**src/rtl/wb_arbiter.sv**
```systemverilog
// Writeback arbiter: merges single-cycle pipeline results with buffered long-latency
// results onto one registered register-file write port, with a starvation guard.
module wb_arbiter #(
  parameter int WIDTH        = 32,
  parameter int DEPTH        = 4,
  parameter int STARVE_LIMIT = 4
) (
  input  logic                     clk,
  input  logic                     reset,
  input  logic                     pipe_we,
  input  logic [4:0]               pipe_rd,
  input  logic [WIDTH-1:0]         pipe_data,
  input  logic                     long_valid,
  input  logic [4:0]               long_rd,
  input  logic [WIDTH-1:0]         long_data,
  output logic                     long_ready,
  output logic                     pipe_stall,
  output logic                     write_enable,
  output logic [4:0]               Destination_select,
  output logic [WIDTH-1:0]         DATA,
  output logic                     pending,
  output logic [$clog2(DEPTH):0]   count
);

  localparam int AW = $clog2(DEPTH);
  localparam logic [AW:0]   FULL_CNT = (AW+1)'(DEPTH);
  localparam logic [AW:0]   CNT_ONE  = (AW+1)'(1);
  localparam logic [AW-1:0] PTR_ONE  = AW'(1);
  localparam logic [3:0]    LIMIT    = 4'(STARVE_LIMIT);

  logic [4:0]       rd_mem   [DEPTH];
  logic [WIDTH-1:0] data_mem [DEPTH];
  logic [AW-1:0]    wr_ptr;
  logic [AW-1:0]    rd_ptr;
  logic [3:0]       starve;

  logic empty;
  logic full;
  logic pipe_grant;
  logic pop;
  logic push;

  assign empty      = (count == '0);
  assign full       = (count == FULL_CNT);
  assign long_ready = !full;
  assign pending    = !empty;
  assign pipe_stall = (starve == LIMIT);

  // A stalled pipeline never wins, so the head pops whenever the pipeline is not granted.
  assign pipe_grant = pipe_we && (pipe_rd != 5'd0) && !pipe_stall;
  assign pop        = !empty && !pipe_grant;
  // x0 results complete the handshake but carry nothing worth writing.
  assign push       = long_valid && long_ready && (long_rd != 5'd0);

  always_ff @(posedge clk) begin
    if (push) begin
      rd_mem[wr_ptr]   <= long_rd;
      data_mem[wr_ptr] <= long_data;
    end
  end

  always_ff @(posedge clk or negedge reset) begin
    if (!reset) begin
      wr_ptr <= '0;
      rd_ptr <= '0;
      count  <= '0;
    end else begin
      if (push) wr_ptr <= wr_ptr + PTR_ONE;
      if (pop)  rd_ptr <= rd_ptr + PTR_ONE;
      case ({push, pop})
        2'b10:   count <= count + CNT_ONE;
        2'b01:   count <= count - CNT_ONE;
        default: count <= count;
      endcase
    end
  end

  always_ff @(posedge clk or negedge reset) begin
    if (!reset) begin
      starve <= '0;
    end else if (pop || empty) begin
      starve <= '0;
    end else if (starve != LIMIT) begin
      starve <= starve + 4'd1;
    end
  end

  always_ff @(posedge clk or negedge reset) begin
    if (!reset) begin
      write_enable       <= 1'b0;
      Destination_select <= '0;
      DATA               <= '0;
    end else if (pipe_grant) begin
      write_enable       <= 1'b1;
      Destination_select <= pipe_rd;
      DATA               <= pipe_data;
    end else if (pop) begin
      write_enable       <= 1'b1;
      Destination_select <= rd_mem[rd_ptr];
      DATA               <= data_mem[rd_ptr];
    end else begin
      write_enable       <= 1'b0;
    end
  end

endmodule
```
**config.mk**
```make
export PLATFORM = ihp-sg13g2
export DESIGN_NAME = wb_arbiter
export DESIGN_NICKNAME = d
export VERILOG_FILES = /design/src/rtl/wb_arbiter.sv
export SDC_FILE = /design/constraint.sdc
export NUM_CORES = 1
export LEC_CHECK = 0
export ABC_AREA = 1
export BUFFER_PORTS_ARGS = -buffer_cell sg13g2_buf_2
export CELL_PAD_IN_SITES_DETAIL_PLACEMENT = 0
export CELL_PAD_IN_SITES_GLOBAL_PLACEMENT = 2
export CORE_MARGIN = 30
export CORE_UTILIZATION = 36
export CTS_BUF_LIST = sg13g2_buf_16
export CTS_CLUSTER_DIAMETER = 40
export DETAILED_ROUTE_END_ITERATION = 8
export HOLD_SLACK_MARGIN = 0.1
export PLACE_DENSITY_LB_ADDON = 0.12
export SLEW_MARGIN = 20
export SYNTH_ARGS = -nofsm -noshare
export SYNTH_HDL_FRONTEND = slang
export SYNTH_SLANG_ARGS = --single-unit
```
**constraint.sdc**
```tcl
create_clock -name clk -period 0.9 [get_ports clk]
set_input_delay 0.09 -clock clk [delete_from_list [all_inputs] [get_ports clk]]
set_output_delay 0.09 -clock clk [all_outputs]
set_load 0.05 [all_outputs]
```
==> flow_metrics.tcl <==
set metrics [dict create \
    insertedDiodeCount 0 \
    gp_congestion 0.504 \
    rsz0062_at_grt "yes" \
    p_leak_nw 1580 \
    maxSlewHeadroom_pct 92.8 \
    final-hold-violation-count 0 \
    r2r.worst_path.cells 9 \
    routed_via_count 8028 \
    design.final.nets 1634 \
    drt-total-wl_um 38200 \
    clock_skew_ns 0.0186 \
    initial_utilization_pct 36.1 \
    cts.clk_slew.worst_paths_ns 0.02 \
    post_synth_mux_area_share_pct 0 \
    power_per_cell_area_nw_per_um2 1680 \
    final.fill_count 2621 \
    timing.reg2reg.setup_slack_ns -0.21 \
    synth.top_cell.area_share_pct 55.5 \
    max-vdd-ir-drop_uv 29800 \
    synthFlopType "sg13g2_dfrbpq_1" \
    ys_warn_count 1 \
    floorplan.core_area_um2 48100 \
    post_synth_num_cell_types 25 \
    top_level_ports 122 \
    min_path_type "input pin to flip-flop" \
    area_growth_pct 54.7 \
    synth_area_leaders "sg13g2_dfrbpq_1 (56%), sg13g2_nand2_1 (9.6%), sg13g2_o21ai_1 (8.3%), sg13g2_a21oi_1 (7.4%), sg13g2_buf_16 (5.2%)" \
    minimum_setup_slack_after_placement_ns -0.283 \
    final_min_period_over_clock_period_pct 123 \
    critical_path_class "flip-flop to flip-flop" \
    end_point_of_the_most_critical_hold_path "rd_mem[1][0]" \
    crit_path_start_kind "flip-flop" \
    clock_tree.htree_level_count 5 \
    antenna_violations_before_repair 0 \
    synthesis.instances 1013 \
    grt_util_all_layers_pct 6.43 \
    post-dp-hpwl_um 28800 \
    crit_path_required_time_ns 1.06 \
    clk_latency_ns 0.30 \
    run_status "complete, but fails checks" \
    critical_path.startpoint "count[1]" \
    violations "fanout limit, setup timing" \
    tightest_slew_ns 0.181 \
    routedWlPerCell_um 24.5 \
    p_total_w 0.0453 \
    ant_nets 0 \
    arrival_ns 1.26 \
    die_y_um 280 \
    cts-buffers-inserted 49 \
    detail_route.iter0.violations 250 \
    final_layout_size_suffix_gt1_share_pct 29.5 \
    max_fanout_violation_count 1 \
    clock-sinks 197 \
    synth_simple_gate_area_share_pct 14.6 \
    cts_tree "done" \
    metal3_length_um 18300 \
    routedLengthmetal2_um 19700 \
    gr-total-overflow 0 \
    dominant_combinational_cell_family_by_area_after_synthesis "compound AO/OA/AOI/OAI gates" \
    io_buffer_count 121 \
    global_route_wire_length_before_repair_um 58100 \
    final-max-slew-violation-count 0 \
    number_of_placed_cells_counting_well_taps 1389 \
    floorplan.die_area_um2 78200 \
    synthesized_area_fraction_occupied_by_xor_and_xnor_cells_pct 0.501 \
    postSynthRegisterBits 197 \
    dr_wl_metal4_um 131 \
    setup_viol 199 \
    hold_startpoint "long_rd[0]" \
    drcViolationCount 0 \
    synth_cell_area_um2 17400 \
    yosys.cell_count.top_type "sg13g2_nand2_1" \
    cts_buffer_depth 3 \
    r2r_end "data_mem[2][21]" \
    average_size_of_a_mapped_cell_um2 17.2 \
    via_per_inst 5.15 \
    first_global_vias 8723 \
    clk_root_buffer_cell "sg13g2_buf_16" \
    regToRegStartpoint "count[1]" \
    timing.final.ws_setup_ns -0.206 \
    fin_crit_ns 1.11 \
    achievable-frequency_mhz 904 \
    max_cap_viol_count 0 \
    largest_net_degree_at_the_start_of_global_routing 17 \
    final_cells 1560 \
    synth_compound_area_share_pct 18.1 \
    drtPass1Iterations 4 \
    synthTopCellsByCount "sg13g2_nand2_1 (230), sg13g2_dfrbpq_1 (197), sg13g2_o21ai_1 (159)" \
    dr.max_layer_used "Metal5" \
    fp.dieW_um 280 \
    fp-row-count 58 \
    yosysSeqAreaShare_pct 55.5 \
    critical_path_peak_fanout 8 \
    synth_area_leader_cell "sg13g2_dfrbpq_1" \
    floorplan.tapcells 0 \
    whs_path_depth 4 \
    crit_path_end_kind "flip-flop" \
]
[worst max-delay path, cell delays in order, from the launching register on]
cell and delay (ns):
sg13g2_dfrbpq_2 0.18, sg13g2_nor2_2 0.04, sg13g2_a21oi_2 0.10, sg13g2_nand2_2 0.09, sg13g2_inv_4 0.04, sg13g2_nand3_1 0.09, sg13g2_buf_2 0.12, sg13g2_buf_4 0.12
sg13g2_buf_8 0.10, sg13g2_o21ai_1 0.08
[final cells by class]
type	count	area (um^2)	area share, %
inverter	64	374	1.39
clock buffer	49	2220	8.27
tie	148	1070	3.99
sequential	197	9660	35.9
multi-input combinational	677	6190	23.0
timing repair buffer	419	7340	27.3
clock inverter	6	32.7	0.121
[metal layers]
layer	vias to the layer above	global-route usage, %
Metal1	4470	-
Metal2	3508	14.6
Metal3	44	11.4
Metal4	6	0
Metal5	-	0
[cell families (layout without fill, tap and decap cells)]
kind of cell / Yosys count / in the layout
flops: 197 / 197
buf+inv: 138 / 538
other cells: 1 / 148
simple gates: 333 / 333
xor+xnor: 6 / 6
compound gates: 338 / 338
[worst max-delay path by stage]
stage / endpoint / slack [ns] / cells past startpoint
floorplan: data_mem[1][10] / -0.17 / 9
global placement: data_mem[0][11] / -0.23 / 10
detailed placement: DATA[13] / -0.28 / 8
CTS: data_mem[2][10] / -0.18 / 9
global route: data_mem[2][20] / -0.36 / 10
finish: data_mem[2][21] / -0.21 / 9
[stage by stage]
step	hold slack, ns	cell area (um^2)	utilization [%]	TNS [ns]
floorplan	0.187	18600	-	-30.27
global placement	0.276	20700	43.0	-33.56
detailed placement	0.280	20700	43.0	-38.32
CTS	0.0471	25800	53.7	-25.59
global route	0.0810	26900	55.9	-51.62
finish	0.127	26900	55.9	-29.52
[report_power, final]
| group | total (W) | switching [W] | internal [W] |
|---|---|---|---|
| Clock | 0.0111 | 0.00323 | 0.00791 |
| Combinational | 0.0152 | 0.00741 | 0.00777 |
| Sequential | 0.0189 | 0.00151 | 0.0174 |
[registers in the layout, indices dropped and copies added, names as in the netlist]
signal,count
rd_mem,20
data_mem,128
count,3
wr_ptr,2
DATA,32
starve,4
write_enable,1
rd_ptr,2
Destination_select,5
[placed cells by master (no fill, tap or decap)]
master                count
sg13g2_a21oi_1          125
sg13g2_a21oi_2           18
sg13g2_a221oi_1           4
sg13g2_a22oi_1           32
sg13g2_buf_1             63
sg13g2_buf_16           107
sg13g2_buf_2            149
sg13g2_buf_4             10
sg13g2_buf_8             67
sg13g2_dfrbpq_1         193
sg13g2_dfrbpq_2           4
sg13g2_dlygate4sd3_1     72
sg13g2_inv_1             62
sg13g2_inv_2              5
sg13g2_inv_4              3
sg13g2_nand2_1          182
sg13g2_nand2_2           53
sg13g2_nand2b_1           1
sg13g2_nand3_1            8
sg13g2_nor2_1            12
sg13g2_nor2_2            42
sg13g2_nor2b_1           33
sg13g2_nor3_2             2
sg13g2_o21ai_1          159
sg13g2_tiehi            148
sg13g2_xnor2_1            5
sg13g2_xor2_1             1
[what timing repair did]
| action | CTS | global route |
|---|---|---|
| setup endpoints to repair | 200 | 201 |
| pin swaps | 14 | 14 |
| resized for setup | 158 | 110 |
| setup buffers | 36 | 19 |
| hold buffers | 71 | 1 |
| endpoints found under the hold margin | 182 | 4 |
No activity file was read; power rests on OpenSTA's default activity.
